### config.mk
export PLATFORM = asap7
export DESIGN_NAME = temp_sample_ctrl
export DESIGN_NICKNAME = d
export VERILOG_FILES = /design/src/rtl/temp_sample_ctrl_pkg.sv /design/src/rtl/temp_sample_ctrl_sample_timer.sv /design/src/rtl/temp_sample_ctrl.sv
export SDC_FILE = /design/constraint.sdc
export NUM_CORES = 1
export LEC_CHECK = 0
export BUFFER_PORTS_ARGS = -buffer_cell BUFx2_ASAP7_75t_R
export CELL_PAD_IN_SITES_DETAIL_PLACEMENT = 0
export CELL_PAD_IN_SITES_GLOBAL_PLACEMENT = 2
export CORE_ASPECT_RATIO = 0.6
export CORE_MARGIN = 1.2
export CORE_UTILIZATION = 37
export CORNER = BC
export CTS_CLUSTER_DIAMETER = 20
export DETAILED_ROUTE_END_ITERATION = 8
export GPL_ROUTABILITY_DRIVEN = 0
export GPL_TIMING_DRIVEN = 0
export HOLD_SLACK_MARGIN = 2.0
export MAX_ROUTING_LAYER = M5
export PLACE_DENSITY = 0.79
export REMOVE_ABC_BUFFERS = 1
export SLEW_MARGIN = 5
export SYNTH_ARGS = -nofsm -noshare
export SYNTH_HDL_FRONTEND = slang
export SYNTH_SLANG_ARGS = --single-unit
### constraint.sdc
# times in ps, capacitances in fF
create_clock -name clk -period 380 [get_ports clk]
set_input_delay 19 -clock clk [delete_from_list [all_inputs] [get_ports clk]]
set_output_delay 19 -clock clk [all_outputs]
set_load 1 [all_outputs]
### src/rtl/temp_sample_ctrl_pkg.sv
// Shared definitions for the temperature sample controller.
//   temp_t        8-bit unsigned temperature in degrees
//   ctrl_state_t  sequencer states
//   CFG_TH_*      cfg_sel encodings for the two threshold registers
//   hi_clear_level / lo_clear_level  alarm release levels with hysteresis,
//                 worked at 9 bits and saturated at 0 / 255
package temp_sample_ctrl_pkg;

   typedef logic [7:0] temp_t;

   typedef enum logic [2:0] {
      IDLE,
      WAIT,
      REQ,
      CAPTURE,
      EVAL
   } ctrl_state_t;

   localparam logic CFG_TH_HI = 1'b0;
   localparam logic CFG_TH_LO = 1'b1;

   // Level below which a high alarm releases; never goes negative.
   function automatic logic [8:0] hi_clear_level(input temp_t th, input logic [8:0] hyst);
      logic [8:0] th9;
      th9 = {1'b0, th};
      return (th9 >= hyst) ? (th9 - hyst) : 9'd0;
   endfunction

   // Level above which a low alarm releases; clipped to the 8-bit range.
   // The sum fits in 9 bits as long as the hysteresis is below 256.
   function automatic logic [8:0] lo_clear_level(input temp_t th, input logic [8:0] hyst);
      logic [8:0] sum9;
      sum9 = {1'b0, th} + hyst;
      return (sum9 > 9'd255) ? 9'd255 : sum9;
   endfunction

endpackage

### src/rtl/temp_sample_ctrl_sample_timer.sv
// Timing helper for the sample sequencer.
//   clk, reset     clock and asynchronous active-low reset
//   run            period counter runs while high, held at 0 while low
//   wrap           high in the last cycle of every period
//   to_clear       restart the response timeout (asserted in the request cycle)
//   to_run         advance the timeout counter (asserted while waiting for data)
//   to_expired     high in the last cycle the sensor may still answer
module sample_timer #(
   parameter int PERIOD  = 1000,
   parameter int TIMEOUT = 16
) (
   input  logic clk,
   input  logic reset,
   input  logic run,
   input  logic to_clear,
   input  logic to_run,
   output logic wrap,
   output logic to_expired
);

   localparam int PW = (PERIOD > 1) ? $clog2(PERIOD) : 1;
   localparam int TW = $clog2(TIMEOUT + 1);
   localparam logic [PW-1:0] PER_LAST = PW'(PERIOD - 1);
   localparam logic [TW-1:0] TO_LAST  = TW'(TIMEOUT - 1);

   logic [PW-1:0] per_cnt;
   logic [TW-1:0] to_cnt;

   // Free-running period counter; it keeps wrapping while the loop is active
   // so requests stay evenly spaced no matter how long a capture takes.
   always_ff @(posedge clk or negedge reset) begin
      if (!reset) begin
         per_cnt <= '0;
      end else if (!run || per_cnt == PER_LAST) begin
         per_cnt <= '0;
      end else begin
         per_cnt <= per_cnt + PW'(1);
      end
   end

   assign wrap = run && (per_cnt == PER_LAST);

   // The timeout counter holds the number of cycles elapsed since the request.
   // The request cycle itself is cycle 0, so a clear loads 1 for the next cycle,
   // and the count saturates at its last legal value.
   always_ff @(posedge clk or negedge reset) begin
      if (!reset) begin
         to_cnt <= '0;
      end else if (to_clear) begin
         to_cnt <= TW'(1);
      end else if (to_run && !to_expired) begin
         to_cnt <= to_cnt + TW'(1);
      end
   end

   assign to_expired = (to_cnt == TO_LAST);

endmodule

### src/rtl/temp_sample_ctrl.sv
// Temperature sensor sequencer: periodic sample requests, averaging of
// 2**AVG_LOG2 readings, hysteretic high/low alarms and a sticky timeout fault.
//   clk, reset        clock and asynchronous active-low reset
//   enable            run the sampling loop; low parks the sequencer in IDLE
//   sample_req        one-cycle request pulse to the sensor
//   sample_valid      sensor reading strobe, sample_temp carries the value
//   cfg_we/cfg_sel    threshold write (0 = high threshold, 1 = low threshold)
//   cfg_wdata         threshold value
//   avg_temp          last completed average, avg_valid pulses when it updates
//   alarm_hi/alarm_lo over/under temperature flags
//   sensor_fault      sticky flag, set on a response timeout, cleared by cfg_we
module temp_sample_ctrl
   import temp_sample_ctrl_pkg::*;
#(
   parameter int SAMPLE_PERIOD = 1000,
   parameter int TIMEOUT       = 16,
   parameter int AVG_LOG2      = 3,
   parameter int HYST          = 4,
   parameter int TH_HI_RST     = 200,
   parameter int TH_LO_RST     = 20
) (
   input  logic  clk,
   input  logic  reset,
   input  logic  enable,
   output logic  sample_req,
   input  logic  sample_valid,
   input  temp_t sample_temp,
   input  logic  cfg_we,
   input  logic  cfg_sel,
   input  temp_t cfg_wdata,
   output temp_t avg_temp,
   output logic  avg_valid,
   output logic  alarm_hi,
   output logic  alarm_lo,
   output logic  sensor_fault
);

   localparam int AW = 8 + AVG_LOG2;
   localparam int CW = AVG_LOG2 + 1;
   localparam logic [CW-1:0] N_SAMPLES = CW'(1 << AVG_LOG2);
   localparam logic [8:0]    HYST9     = 9'(HYST);

   ctrl_state_t   state, state_next;
   logic [AW-1:0] acc;
   logic [CW-1:0] cnt;
   temp_t         th_hi, th_lo;
   logic          wrap, to_expired;

   logic [AW-1:0] acc_sum;
   logic [CW-1:0] cnt_inc;
   logic          take, last, timeout;
   temp_t         avg_next, th_hi_use, th_lo_use;
   logic [8:0]    avg9;
   logic          hi_next, lo_next;

   sample_timer #(
      .PERIOD  (SAMPLE_PERIOD),
      .TIMEOUT (TIMEOUT)
   ) u_timer (
      .clk        (clk),
      .reset      (reset),
      .run        (enable && (state != IDLE)),
      .to_clear   (state == REQ),
      .to_run     (state == CAPTURE),
      .wrap       (wrap),
      .to_expired (to_expired)
   );

   // Datapath decode. The final reading of a batch updates the results on the
   // same edge that enters EVAL, so they are visible together with avg_valid.
   assign acc_sum  = acc + AW'(sample_temp);
   assign cnt_inc  = cnt + CW'(1);
   assign take     = enable && (state == CAPTURE) && sample_valid;
   assign last     = take && (cnt_inc == N_SAMPLES);
   assign timeout  = enable && (state == CAPTURE) && !sample_valid && to_expired;
   assign avg_next = acc_sum[AW-1:AVG_LOG2];
   assign avg9     = {1'b0, avg_next};

   // A threshold written in the final capture cycle is forwarded so it counts
   // for the evaluation happening on that same edge.
   assign th_hi_use = (cfg_we && cfg_sel == CFG_TH_HI) ? cfg_wdata : th_hi;
   assign th_lo_use = (cfg_we && cfg_sel == CFG_TH_LO) ? cfg_wdata : th_lo;

   // Alarm decisions: set at the threshold, release only past the hysteresis band.
   always_comb begin
      hi_next = alarm_hi;
      lo_next = alarm_lo;
      if (avg9 >= {1'b0, th_hi_use}) begin
         hi_next = 1'b1;
      end else if (avg9 < hi_clear_level(th_hi_use, HYST9)) begin
         hi_next = 1'b0;
      end
      if (avg9 <= {1'b0, th_lo_use}) begin
         lo_next = 1'b1;
      end else if (avg9 > lo_clear_level(th_lo_use, HYST9)) begin
         lo_next = 1'b0;
      end
   end

   // Sequencer state register.
   always_ff @(posedge clk or negedge reset) begin
      if (!reset) begin
         state <= IDLE;
      end else begin
         state <= state_next;
      end
   end

   // Next-state logic; dropping enable parks the sequencer from any state.
   always_comb begin
      state_next = state;
      unique case (state)
         IDLE:    state_next = WAIT;
         WAIT:    if (wrap) state_next = REQ;
         REQ:     state_next = CAPTURE;
         CAPTURE: begin
            if (sample_valid) begin
               state_next = (cnt_inc == N_SAMPLES) ? EVAL : WAIT;
            end else if (to_expired) begin
               state_next = WAIT;
            end
         end
         EVAL:    state_next = WAIT;
         default: state_next = IDLE;
      endcase
      if (!enable) begin
         state_next = IDLE;
      end
   end

   // State-decoded strobes.
   always_comb begin
      sample_req = 1'b0;
      avg_valid  = 1'b0;
      if (state == REQ) begin
         sample_req = 1'b1;
      end
      if (state == EVAL) begin
         avg_valid = 1'b1;
      end
   end

   // Accumulator and sample count. A timed-out sample leaves both untouched;
   // a disable or a finished batch clears them.
   always_ff @(posedge clk or negedge reset) begin
      if (!reset) begin
         acc <= '0;
         cnt <= '0;
      end else if (!enable || state == EVAL) begin
         acc <= '0;
         cnt <= '0;
      end else if (take) begin
         acc <= acc_sum;
         cnt <= cnt_inc;
      end
   end

   // Published average and alarms only change when a full batch completes.
   always_ff @(posedge clk or negedge reset) begin
      if (!reset) begin
         avg_temp <= '0;
         alarm_hi <= 1'b0;
         alarm_lo <= 1'b0;
      end else if (last) begin
         avg_temp <= avg_next;
         alarm_hi <= hi_next;
         alarm_lo <= lo_next;
      end
   end

   // Threshold registers, writable in any state.
   always_ff @(posedge clk or negedge reset) begin
      if (!reset) begin
         th_hi <= 8'(TH_HI_RST);
         th_lo <= 8'(TH_LO_RST);
      end else if (cfg_we) begin
         if (cfg_sel == CFG_TH_HI) begin
            th_hi <= cfg_wdata;
         end else begin
            th_lo <= cfg_wdata;
         end
      end
   end

   // Sticky fault: a timeout takes priority over a simultaneous clearing write.
   always_ff @(posedge clk or negedge reset) begin
      if (!reset) begin
         sensor_fault <= 1'b0;
      end else if (timeout) begin
         sensor_fault <= 1'b1;
      end else if (cfg_we) begin
         sensor_fault <= 1'b0;
      end
   end

endmodule

# --- Word level (Yosys, flattened, before mapping) ---
# Index checks and enable logic that the tools add are counted.
totals:
  ff_bits: 60
  latchBits: 0
  ram_bits: 0
  rom_bits: 0
  inputBits: 22
  output_inout_bits: 13
  wordCells: 87
  mem_count: 0
classes:
  n_addsub: 6
  multipliers: 0
  div: 0
  magnitude_cmp: 6
  eq_ne: 9
  shifts: 0
  muxes: 25
  bitwise: 1
  n_reduce_logical: 29
op_table:
  columns: ["cell", "n"]
  rows:
  - ["2-to-1 mux 11 bit", 2]
  - ["2-to-1 mux 9 bit", 2]
  - ["2-to-1 mux 8 bit", 2]
  - ["2-to-1 mux 3 bit", 5]
  - ["one-hot mux 3 bit (4 select lines)", 1]
  - ["adder 11 x 8 -> 11 bit", 1]
  - ["adder 10 x 1 -> 10 bit, second input constant", 1]
  - ["== test 10 bit, second input constant", 1]
  - ["logical AND 1 bit", 10]
  - ["2-to-1 mux 10 bit", 1]
  - ["2-to-1 mux 5 bit", 2]
  - ["AND reduction 2 bit", 5]
  - ["nonzero test 2 bit", 5]
  - ["adder 8 x 3 -> 9 bit, second input constant", 1]
  - ["greater-than comparator 8 x 9 -> 1 bit", 1]
  - ["greater-than comparator 9 x 8 -> 1 bit, second input constant", 1]
  - ["less-than comparator 8 x 9 -> 1 bit", 1]
  - ["subtractor 8 x 3 -> 9 bit, second input constant", 1]
  - ["greater-or-equal comparator 8 x 3 -> 1 bit, second input constant", 1]
  - ["greater-or-equal comparator 8 bit", 1]
  - ["<= comparator 8 bit", 1]
  - ["2-to-1 mux 1 bit", 8]
  - ["2-to-1 mux 4 bit", 2]
  - ["== test 3 x 2 -> 1 bit, second input constant", 2]
  - ["other kinds (14)", 18]

# --- Logic depth before layout (Yosys ltp) ---
# Gate-level depths: netlist (run 1).
depth:
  ltp_word: 8
  depth_mapped: 19
  ltp_nobuf: 17

# --- By module ---
# Synthesis (run 1) repeated with hierarchy kept, for this count alone.
hier_totals:
  hier_cells: 491
  area_unflattened_um2: 66.222
by_module_without_submodules:
  columns: ["module", "n_inst", "cells_per_inst", "area_per_inst_um2", "seq_area_each_um2"]
  rows:
  - ["temp_sample_ctrl", 1, 418, 54.821, 17.059]
  - ["sample_timer", 1, 73, 11.402, 5.686]

# --- Worst setup path before layout (run 1) ---
# No wires, ideal clock.
synth_path:
  path_kind: "register -> register"
  from: "reg acc[2]"
  to: "reg alarm_lo"
  setup_ps: 15.3
  arrival_time_ps: 386.0
  slack_ps: -21.2
  stages_incl_launch_ff: 17
  n_path_buf: 0
  period_less_slack_ps: 401.2
  cell_sequence: "DFFASRHQNx1 -> AND2x2 -> OR3x1 -> OR2x2 -> OA211x2 -> MAJx2 -> MAJx2 -> FAx1 -> INVx1 -> OR3x1 -> XOR2x2 -> INVx1 -> XNOR2x2 -> AND3x1 -> AND5x2 -> AOI211x1 -> OAI21x1"
synth_between:
  elab_chain_len: 4
synth_rtl:
  columns: ["item", "line_no", "rtl"]
  rows:
  - ["from (decl)", "temp_sample_ctrl.sv:44", "logic [AW-1:0] acc;"]
  - ["from (signal assigned)", "temp_sample_ctrl.sv:153", "acc <= acc_sum;"]
  - ["adder 11 x 8 -> 11 bit *", "temp_sample_ctrl.sv:71", "assign acc_sum = acc + AW'(sample_temp);"]
  - ["greater-than comparator 8 x 9 -> 1 bit or <= comparator 8 bit (tied branches)", "temp_sample_ctrl.sv:95, temp_sample_ctrl.sv:93", null]
  - ["nonzero test 2 bit (no line)", null, null]
  - ["AND reduction 2 bit (no line)", null, null]
  - ["to (signal assigned)", "temp_sample_ctrl.sv:167", "alarm_lo <= lo_next;"]
  - ["to (decl)", "temp_sample_ctrl.sv:34", "output logic alarm_lo,"]
# Mark *: on every way between the ends. The rest lies on a longest branch, timed or not.
# A chain may end at the register's enable or synchronous reset.

# --- Worst setup path in the final report (run 1) ---
layout_path:
  from: "reg acc[2]"
  to: "reg alarm_hi"
layout_between:
  elab_chain_len: 4
layout_rtl:
  columns: ["item", "line_no", "rtl"]
  rows:
  - ["adder 11 x 8 -> 11 bit *", "temp_sample_ctrl.sv:71", null]
  - ["less-than comparator 8 x 9 -> 1 bit or greater-or-equal comparator 8 bit (tied branches)", "temp_sample_ctrl.sv:90, temp_sample_ctrl.sv:88", null]
  - ["nonzero test 2 bit (no line)", null, null]
  - ["AND reduction 2 bit (no line)", null, null]
  - ["to (signal assigned)", "temp_sample_ctrl.sv:166", "alarm_hi <= hi_next;"]
  - ["to (decl)", "temp_sample_ctrl.sv:33", "output logic alarm_hi,"]
# Marks and branches as above.

==> metrics.md, run 1 <==
| Metric | Value |
|---|---|
| WL/cell | 2.08 um |
| Post-synthesis sequential area ratio | 0.355 |
| Post-Syn Area | 64.1 sq um |
| Async S/R FF share, synth | 1.00 |
| H-tree depth | 3 |
| Mean Syn Cell Area | 0.133 sq um |
| Post-route minimum period | 393 ps |
| Fillers | 876 |
| Final hold vios | 0 |
| PortBufs | 34 |
| CP arrival | 427 ps |
| Slew Limit Fails | 0 |
| GRT Util Overall | 0.0927 |
| DR vias/cell | 7.20 |
| Clk Latency, worst-skew pair | 47 ps |
| Vias in the first global route | 4452 |
| Share of cells above drive strength 1 | 0.334 |
| Total gr overflow | 0 |
| Ranking of synthesized cells by area | DFFASRHQNx1 (35%), AO21x1 (6.4%), INVx1 (4.5%) |
| Status | finished with violations |
| Setup violators final | 2 |
| Pre-CTS setup slack | -173 ps |
| TNS Setup | -20.9 ps |
| Static Leak | 41.5 nW |
| Crit share post-route | 1.03 |
| Hold Crit Depth | 4 |
| CP Capture Type | flip-flop |
| Post-route insts no fill | 687 |
| First-pass GRT wire length | 2270 um |
| Clock skew | 2.80 ps |
| Max-cap violation count | 0 |
| PD cells | 8400 mW/mm^2 |
| Most frequent cell after synthesis | INVx1 |
| Final Worst Setup Slack | -12.7 ps |
| Unrepaired setup endpoints after global routing | yes |
| Worst Hold Class | in -> reg |
| Fmax achieved | 2550 MHz |
| Unique masters post-synth | 48 |
| Antenna Violating Nets Remaining | 0 |
| Worst Max-Slew Pin Slew | 222 ps |
| Warnings, synthesis | 1 |
| Largest net degree at the start of global routing | 61 |
| Placed cell count | 633 |
| Dpl hpwl | 1030 um |
| CTS tree | built |
| VDD IR-drop max | 2.04 mV |
| CTS clk-pin slew, worst paths | 15 ps |
| Worst endpoint required time | 415 ps |
| Area of the core | 169 sq um |
| Slew margin rel. | 0.305 |
| Io pins | 35 |
| Chip height | 12.6 um |
| Synth cell count leaders | INVx1 (66), DFFASRHQNx1 (60), AO21x1 (47) |
| Via count | 4949 |
| Crit-path max FO | 5 |
| # DRC | 0 |
| Initial Util | 0.380 |
| Rows | 37 |
| Failing checks | setup timing |
| Yosys top cell area share | 0.355 |
| Syn-to-layout area delta | 17.6% |
| Yosys reg bits | 60 |
| ANT cells | 0 |
| Die area | 244 sq um |
| Mapped Cells | 482 |
| Die X | 19.4 um |
| R2R setup slack | -13 ps |
| Worst Setup Start Kind | flip-flop |
| WS Path Type | reg -> reg |
| Yosys top cell by area | DFFASRHQNx1 |
| Nets | 632 |
| Routed WL | 1430 um |
| Main flop type after synthesis | DFFASRHQNx1 |
| CTS buffer count | 9 |
| Clock sink total | 60 |
| Final Hold Slack | 5.82 ps |
| Longest Clk Path Bufs | 2 |
| Worst R2R Path Depth | 17 |
| Starting DRT DRC Count | 105 |
| Drt pass-1 iters | 4 |
| Root Buffer Master | BUFx4 |
[report_power, final]
part	switching [mW]	total, mW	internal, mW
clock	0.0940	0.207	0.113
combinational	0.119	0.223	0.104
sequential	0.0193	0.204	0.184
total	0.232	0.634	0.402
[metal layers]
metal  track usage  up-vias  wire [um]
M5          0.0171        0         31
M6               -        0          0
M3           0.121      226        621
M1               -     1885          -
M2           0.193     2810        681
M7               -        -          0
M4          0.0194       28         95
[layout make-up]
cell class	count	area [sq um]	area share
inverters	71	3.27	0.0433
multi-input cells	334	37.0	0.490
clock inverters	2	0.175	0.00232
repair buffers	72	5.74	0.0762
clock buffers	14	1.71	0.0226
well taps	74	2.16	0.0286
tie cells	60	2.62	0.0348
flip-flops and latches	60	22.7	0.302
[registers in the layout, summed over array words and instances, names as in the netlist]
| register | cells |
|---|---|
| cnt | 4 |
| alarm_hi | 1 |
| th_hi | 8 |
| th_lo | 8 |
| avg_temp | 8 |
| u_timer.to_cnt | 5 |
| state | 3 |
| alarm_lo | 1 |
| u_timer.per_cnt | 10 |
| sensor_fault | 1 |
| acc | 11 |
[critical path: stages, from the launching register on]
cell and delay, ps:
DFFASRHQNx1 51, AND2x4 21, OR3x1 22, OR2x2 17
OA211x2 26, MAJx2 21, MAJx2 21, FAx1 21
INVx1 13, OR3x1 28, XOR2x2 32, BUFx6f 15
OAI22x1 9, NAND2x1 12, OA21x2 17, AO211x2 20
OA211x2 19, AO21x1 11
[layout by cell type (no fill, tap or decap), types with 3 or more instances in the layout]
cell type,count
AND2x2,19
AND2x4,3
AND3x1,31
AND4x1,9
AO21x1,47
AO221x1,7
AO32x1,6
AOI211x1,4
AOI21x1,14
AOI22x1,4
BUFx2,44
BUFx3,29
BUFx4,9
DFFASRHQNx1,60
INVx1,61
INVx2,9
MAJx2,9
NAND2x1,29
NAND3x1,5
NOR2x1,12
OA211x2,10
OA21x2,17
OA22x2,6
OAI21x1,14
OR2x2,8
OR3x1,28
OR4x1,6
OR5x1,3
TIEHIx1,60
XNOR2x2,12
XOR2x2,7
[kinds of logic (layout without fill, tap and decap cells)]
kind of cell	count (synthesis)	after routing	share of synthesized area
buf+inv	87	159	0.0714
other cells	1	60	0.000682
flops	60	60	0.355
simple gates	162	162	0.243
compound gates	142	142	0.258
xor+xnor	19	19	0.0475
fa+ha+maj	11	11	0.0248
[path summary, 6_finish.rpt]
| path | from | end |
|---|---|---|
| setup / recovery | acc[2] | alarm_hi |
| hold / removal | sample_valid | state[1] |
| setup reg to reg | acc[2] | alarm_hi |
| hold reg to reg | th_hi[0] | th_hi[0] |
| max in group asynchronous | reset | th_lo[2] |
| min in group asynchronous | reset | u_timer.to_cnt[4] |
[metrics by stage]
| stage | power (mW) | utilization | cell area [sq um] |
|---|---|---|---|
| final | 0.634 | 0.447 | 75.4 |
| after global routing | 0.656 | 0.447 | 75.4 |
| after CTS | 0.632 | 0.440 | 74.3 |
| after detailed placement | 0.417 | 0.414 | 69.9 |
| after global placement | 0.415 | 0.414 | 69.9 |
| after floorplan | 0.380 | - | 65.3 |
[repair_timing]
item                                    4_1_cts  5_1_grt
endpoints found under the setup margin        4        2
pin swaps                                    12       12
setup buffers                                18       12
hold buffers                                  8        0
endpoints found under the hold margin        11        0
gates resized for setup                      12        1
No activity file was read; power rests on OpenSTA's default activity.
==> run 2: changes to the inputs <==
- SYNTH_HIERARCHICAL: unset -> 1
- SYNTH_MINIMUM_KEEP_SIZE: unset -> 0
==> run 2 against run 1 <==
  * The flow now finishes without violations
  * Fmax grew 7.9%
  * Synthesized cell count grew 1.9%
  * Via count grew 1.2%
  * Critical path depth shrank 3
  * Final cell count shrank 2.6%
  * Routed wire length grew 2.0%
  * Clock-buffer cell count shrank 4
  * Critical path type unchanged
  * Largest power group is now clock
==> metrics.md, run 2 <==
| Metric | Value |
|---|---|
| Worst Max-Slew Pin Slew | 246 ps |
| Yosys top cell area share | 0.343 |
| Starting DRT DRC Count | 85 |
| Max-cap violation count | 0 |
| Max reg flops | 11 |
| CP Capture Type | flip-flop |
| Vias in the first global route | 4430 |
| Ranking of synthesized cells by area | DFFASRHQNx1 (34%), AO21x1 (5.7%), AND3x1 (4.4%) |
| # DRC | 0 |
| Post-route minimum period | 364 ps |
| Largest regs | acc (11), u_timer/per_cnt (10) |
| H-tree depth | 3 |
| Clock sink total | 60 |
| Post-Syn Area | 66.2 sq um |
| Area of the core | 172 sq um |
| Number of buffers and inverters on the critical path | 3 |
| Share of cells above drive strength 1 | 0.341 |
| Power consumption | 0.511 mW |
| Antenna Violating Nets Remaining | 0 |
| CTS tree | built |
| ANT cells | 0 |
| Unrepaired setup endpoints after global routing | no |
| Delay-heaviest family, CP | compound AO/OA/AOI/OAI gates |
| Yosys top cell by area | DFFASRHQNx1 |
| CP max stage delay | 48 ps |
| Crit share post-route | 0.958 |
| Syn-to-layout area delta | 12.5% |
| Slew Limit Fails | 0 |
| Root Buffer Master | BUFx4 |
| Setup violators final | 0 |
| Most frequent cell after synthesis | DFFASRHQNx1 |
| Critical path cell sequence | INVx1 -> OA22x2 -> AO22x2 -> AO221x2 -> NAND2x1 -> FAx1 -> BUFx3 -> BUFx3 -> XNOR2x2 -> OA211x2 -> OA211x2 -> AO21x1 -> AO22x1 -> AO21x2 |
| WL/cell | 2.18 um |
| Biggest register | acc |
| Status | complete, no violations |
| Mapped Cells | 491 |
| DR vias/cell | 7.49 |
| Via count | 5008 |
| VDD IR-drop max | 1.30 mV |
| CTS buffer count | 9 |
| Largest net degree at the start of global routing | 61 |
| Crit-path max FO | 6 |
| Clk Latency, worst-skew pair | 47 ps |
| Warnings, synthesis | 33 |
| Synth cell count leaders | DFFASRHQNx1 (60), INVx1 (59), AO21x1 (43) |
| Chip height | 12.8 um |
| Mean Syn Cell Area | 0.135 sq um |
| Worst endpoint required time | 423 ps |
| Most frequent cells in the layout | DFFASRHQNx1 (60), TIEHIx1 (60), INVx1 (59) |
| CTS clk-pin slew, worst paths | 18 ps |
| WS Path Type | reg -> reg |
| Io pins | 35 |
| Drt pass-1 iters | 5 |
| Main flop type after synthesis | DFFASRHQNx1 |
| Slew margin rel. | 0.230 |
| Placed cell count | 643 |
| Post-route insts no fill | 669 |
| First-pass GRT wire length | 2290 um |
| Slowest cell on the critical path | DFFASRHQNx1 |
| GRT Util Overall | 0.0922 |
| PD cells | 6860 mW/mm^2 |
| Worst Setup Start Kind | flip-flop |
| Routed WL | 1460 um |
| Post-synthesis sequential area ratio | 0.343 |
| Worst Hold Class | in -> async |
| Unique masters post-synth | 51 |
| Clock skew | 3.19 ps |
| Static Leak | 40.3 nW |
| Longest Clk Path Bufs | 2 |
| Fmax achieved | 2750 MHz |
| PortBufs | 34 |
| Yosys reg bits | 60 |
| Total gr overflow | 0 |
| Async S/R FF share, synth | 1.00 |
| Final hold vios | 0 |
| Nets | 614 |
| Initial Util | 0.385 |
| Die area | 251 sq um |
| Rows | 37 |
| CP arrival | 407 ps |
| Dpl hpwl | 1070 um |
| Die X | 19.7 um |
## run 2: changes by cell type in the layout (fill, tap and decap cells not counted), moves of 4 or more
| cell | delta |
|---|---|
| OR2x2 | +11 |
| AO32x1 | -4 |
| BUFx3 | -24 |
| OA211x2 | +12 |
| INVx2 | -6 |
| OR3x1 | -11 |
| NOR2x1 | +7 |
| AO21x1 | -4 |
| OA22x2 | -5 |
| AO22x1 | +4 |
| NAND2x1 | -5 |
| BUFx2 | -5 |
| AND4x2 | +5 |
## run 2: worst paths after layout
check                      depth (start not counted)         start  slack, ps  endpoint
min reg2reg                                        1      th_hi[7]         45  th_hi[7]
max                                               14        acc[2]         16  alarm_lo
max reg2reg                                       14        acc[2]         16  alarm_lo
max in group asynchronous                          1         reset        266  th_hi[3]
min                                                1         reset          4    acc[0]
min in group clk                                   4  cfg_wdata[4]          6  th_hi[4]
## run 2: cells by family after synthesis
logic type | Yosys count | share of synthesized area
AO/OA/AOI/OAI | 158 | 0.289
XOR/XNOR | 20 | 0.0484
adder cells (fa/ha/maj) | 10 | 0.0220
buffers and inverters | 76 | 0.0634
flip-flops | 60 | 0.343
other | 2 | 0.00132
AND/OR/NAND/NOR | 165 | 0.233
## run 2: metrics by stage
stage | hold slack, ps | setup slack (ps) | util | area (sq um) | TNS [ps]
2_1_floorplan | -6.79 | -29.8 | - | 67.3 | -50.1
3_3_place_gp | 40.2 | -105 | 0.418 | 72.0 | -204
3_5_place_dp | 40.2 | -105 | 0.418 | 72.0 | -206
5_1_grt | 4.66 | 5.14 | 0.433 | 74.5 | 0
4_1_cts | 3.62 | 3.20 | 0.432 | 74.3 | 0
6_report | 3.90 | 15.9 | 0.433 | 74.5 | 0
## run 2: final cells by class
| class | instances | area [sq um] |
|---|---|---|
| Timing Repair Buffer | 44 | 3.28 |
| Sequential cell | 60 | 22.7 |
| Tie cell | 60 | 2.62 |
| Clock inverter | 6 | 0.539 |
| Inverter | 62 | 2.76 |
| Fill cell | 884 | 97.6 |
| Tap cell | 74 | 2.16 |
| Clock buffer | 10 | 1.15 |
| Multi-Input combinational cell | 353 | 39.2 |
## run 2: worst reg2reg max path, delay by kind of cell (launching register included)
family          cells  stage delay [ps]
xor+xnor            1               27
buf+inv             3               52
simple gates        1               13
fa+ha+maj           1               40
compound gates      8              180
flops               1               48
## run 2: routing by layer
layer  wire, um  GRT usage  vias up
M4          126     0.0219       30
M3          608      0.118      253
M1            -          -     1896
M6            0          -        0
M2          696      0.196     2829
M7            0          -        -
M5           26     0.0129        0
## run 2: timing repair
item / 4_1_cts / 5_1_grt
setup endpoints to repair: 2 / 1
gates resized for setup: 2 / 0
pin swaps: 2 / 1
cloned: 0 / 0
hold buffers: 5 / 0
hold endpoints to repair: 6 / 0
setup buffers: 3 / 2
## run 2: where the power goes
group	internal, mW	total (mW)	switching, mW
logic	0.0664	0.152	0.0851
registers	0.164	0.169	0.00539
clock network	0.0848	0.190	0.105
==> run 3: changes to the inputs <==
- CORE_UTILIZATION: 37 -> 42
- PLACE_DENSITY: 0.79 -> 0.84
- clock period: 380 -> 475 ps (I/O delays scaled with it)
==> run 3 against run 2 <==
  * Fmax shrank 5.2%
  * Worst hold slack better by 1.7 ps
  * Non-clock buffer count fell by 6
  * Die area shrank 10%
  * Via count is 1.2% higher
  * Critical path type unchanged
  * Final area down 0.82%
  * Clock power fell by 19%
  * Core utilization rose by 5.1 points
  * First-iteration DRC count grew 41%
  * Global-route usage rose by 0.92 points
  * Highest routed layer unchanged
==> metrics.md, run 3 (synthesis gave the netlist of run 2 again) <==
| Metric | Value |
|---|---|
| Clock sink total | 60 |
| Largest regs | acc (11), u_timer/per_cnt (10) |
| CP arrival | 428 ps |
| Dpl hpwl | 1080 um |
| Unrepaired setup endpoints after global routing | no |
| Share of cells above drive strength 1 | 0.331 |
| PortBufs | 34 |
| Max reg flops | 11 |
| Fillers | 826 |
| Net Sw Frac | 0.384 |
| Syn-to-layout area delta | 11.5% |
| Hold_sp | cfg_wdata[0] |
| Area of the multi-input gates | 39.2 sq um |
| Io pins | 35 |
| Starting DRT DRC Count | 120 |
| ANT cells | 0 |
| Max-cap violation count | 0 |
| PD cells | 5540 mW/mm^2 |
| Most frequent cells in the layout | DFFASRHQNx1 (60), TIEHIx1 (60), INVx1 (59) |
| Routed WL | 1460 um |
| Clk Latency, worst-skew pair | 48 ps |
| Post-cts resize count | 0 |
| Chip height | 12.1 um |
| Static Leak | 39.8 nW |
| Share of power burned in registers | 0.331 |
| WS Path Type | reg -> reg |
| Setup violators final | 0 |
| Worst Max-Slew Pin Slew | 229 ps |
| Status | complete, no violations |
| Clk pwr share | 0.375 |
| Total gr overflow | 0 |
| Die X | 18.6 um |
| CTS clk-pin slew, worst paths | 18 ps |
| Initial Util | 0.434 |
| Min-Delay Endpoint | th_hi[0] |
| VDD IR-drop max | 1.87 mV |
| Largest net degree at the start of global routing | 61 |
| Final hold vios | 0 |
| Pre-CTS setup slack | -6.43 ps |
| WL/cell | 2.22 um |
| FF-to-FF End | alarm_lo |
| Worst endpoint required time | 519 ps |
| Die area | 226 sq um |
| Root Buffer Master | BUFx4 |
| R2R Path Start | acc[2] |
| Crit-path max FO | 7 |
| First-pass GRT wire length | 2270 um |
| Cell Int Power | 0.252 mW |
| GRT Util Overall | 0.101 |
| Combinational share of power | 0.294 |
| R2R setup slack | 91 ps |
| Antenna Violating Nets Remaining | 0 |
| CP Capture Type | flip-flop |
| Final Hold Slack | 5.55 ps |
| Vias in the first global route | 4365 |
| Slew margin rel. | 0.284 |
| P_sw | 0.157 mW |
| Storage element area | 22.7 sq um |
| Area of the core | 153 sq um |
| Via count | 5067 |
| Clock skew | 3.17 ps |
| Hold Crit Depth | 4 |
| CTS tree | built |
| CTS buffer count | 9 |
| Nets | 608 |
| Longest Clk Path Bufs | 2 |
| Crit share post-route | 0.808 |
| Drt pass-1 iters | 4 |
| # DRC | 0 |
| Post-route minimum period | 384 ps |
| H-tree depth | 3 |
| Final Worst Setup Slack | 91.1 ps |
| TNS Setup | 0 ps |
| DR vias/cell | 7.69 |
| Fmax achieved | 2600 MHz |
| Worst Hold Class | in -> reg |
| Biggest register | acc |
| Worst Setup Start Kind | flip-flop |
| Rows | 35 |
| Worst R2R Path Depth | 13 |
| Slew Limit Fails | 0 |
## run 3: worst max-delay path, cell delays in order, from the launching register on
cell and delay (ps):
DFFASRHQNx1 50, INVx1 15, OA22x2 19, AO22x1 32, AO221x1 45, NAND2x1 15
FAx1 45, BUFx3 26, XNOR2x2 21, OA211x2 26, OA211x2 26, AO21x1 17
AO22x1 19, AO21x2 18
## run 3: power by group through the flow
stage	Sequential, mW	Clock, mW	Combinational [mW]
finish	0.135	0.153	0.120
global route	0.136	0.161	0.126
CTS	0.136	0.155	0.120
detailed placement	0.139	0	0.119
global placement	0.139	0	0.118
floorplan	0.138	0	0.0967
## run 3: per-stage QoR
stage | util | power, mW | cells | cell area [sq um]
floorplan | - | 0.235 | 535 | 67.3
global placement | 0.471 | 0.257 | 639 | 71.8
detailed placement | 0.471 | 0.258 | 639 | 71.8
CTS | 0.484 | 0.411 | 659 | 73.9
global route | 0.484 | 0.422 | 659 | 73.9
finish | 0.484 | 0.409 | 659 | 73.9
## run 3: how the worst max path moves through the flow
stage	startpoint	endpoint	slack (ps)	cells past startpoint
final	acc[2]	alarm_lo	91	13
after CTS	acc[2]	alarm_lo	96	14
after floorplan	acc[2]	alarm_lo	65	13
after global routing	acc[2]	alarm_lo	81	14
after detailed placement	acc[2]	alarm_lo	-6	13
after global placement	acc[2]	alarm_lo	-8	13
## run 3: timing repair
action,4_1_cts,5_1_grt
hold buffers,2,0
setup buffers,2,0
endpoints found under the setup margin,2,0
endpoints found under the hold margin,3,0
## run 3: metal layers
metal | vias up | routed length (um) | track usage
M1 | 1884 | - | -
M2 | 2878 | 681 | 0.212
M3 | 273 | 617 | 0.130
M4 | 32 | 134 | 0.0262
M5 | 0 | 30 | 0.0167
M6 | 0 | 0 | -
M7 | - | 0 | -
## run 3: final cells by class
class | instances | share of cell area
Timing Repair Buffer | 38 | 0.0379
Clock buffer | 10 | 0.0156
Tap cell | 70 | 0.0276
Sequential cell | 60 | 0.308
Clock inverter | 6 | 0.00750
Tie cell | 60 | 0.0355
Multi-Input combinational cell | 353 | 0.531
Inverter | 62 | 0.0373
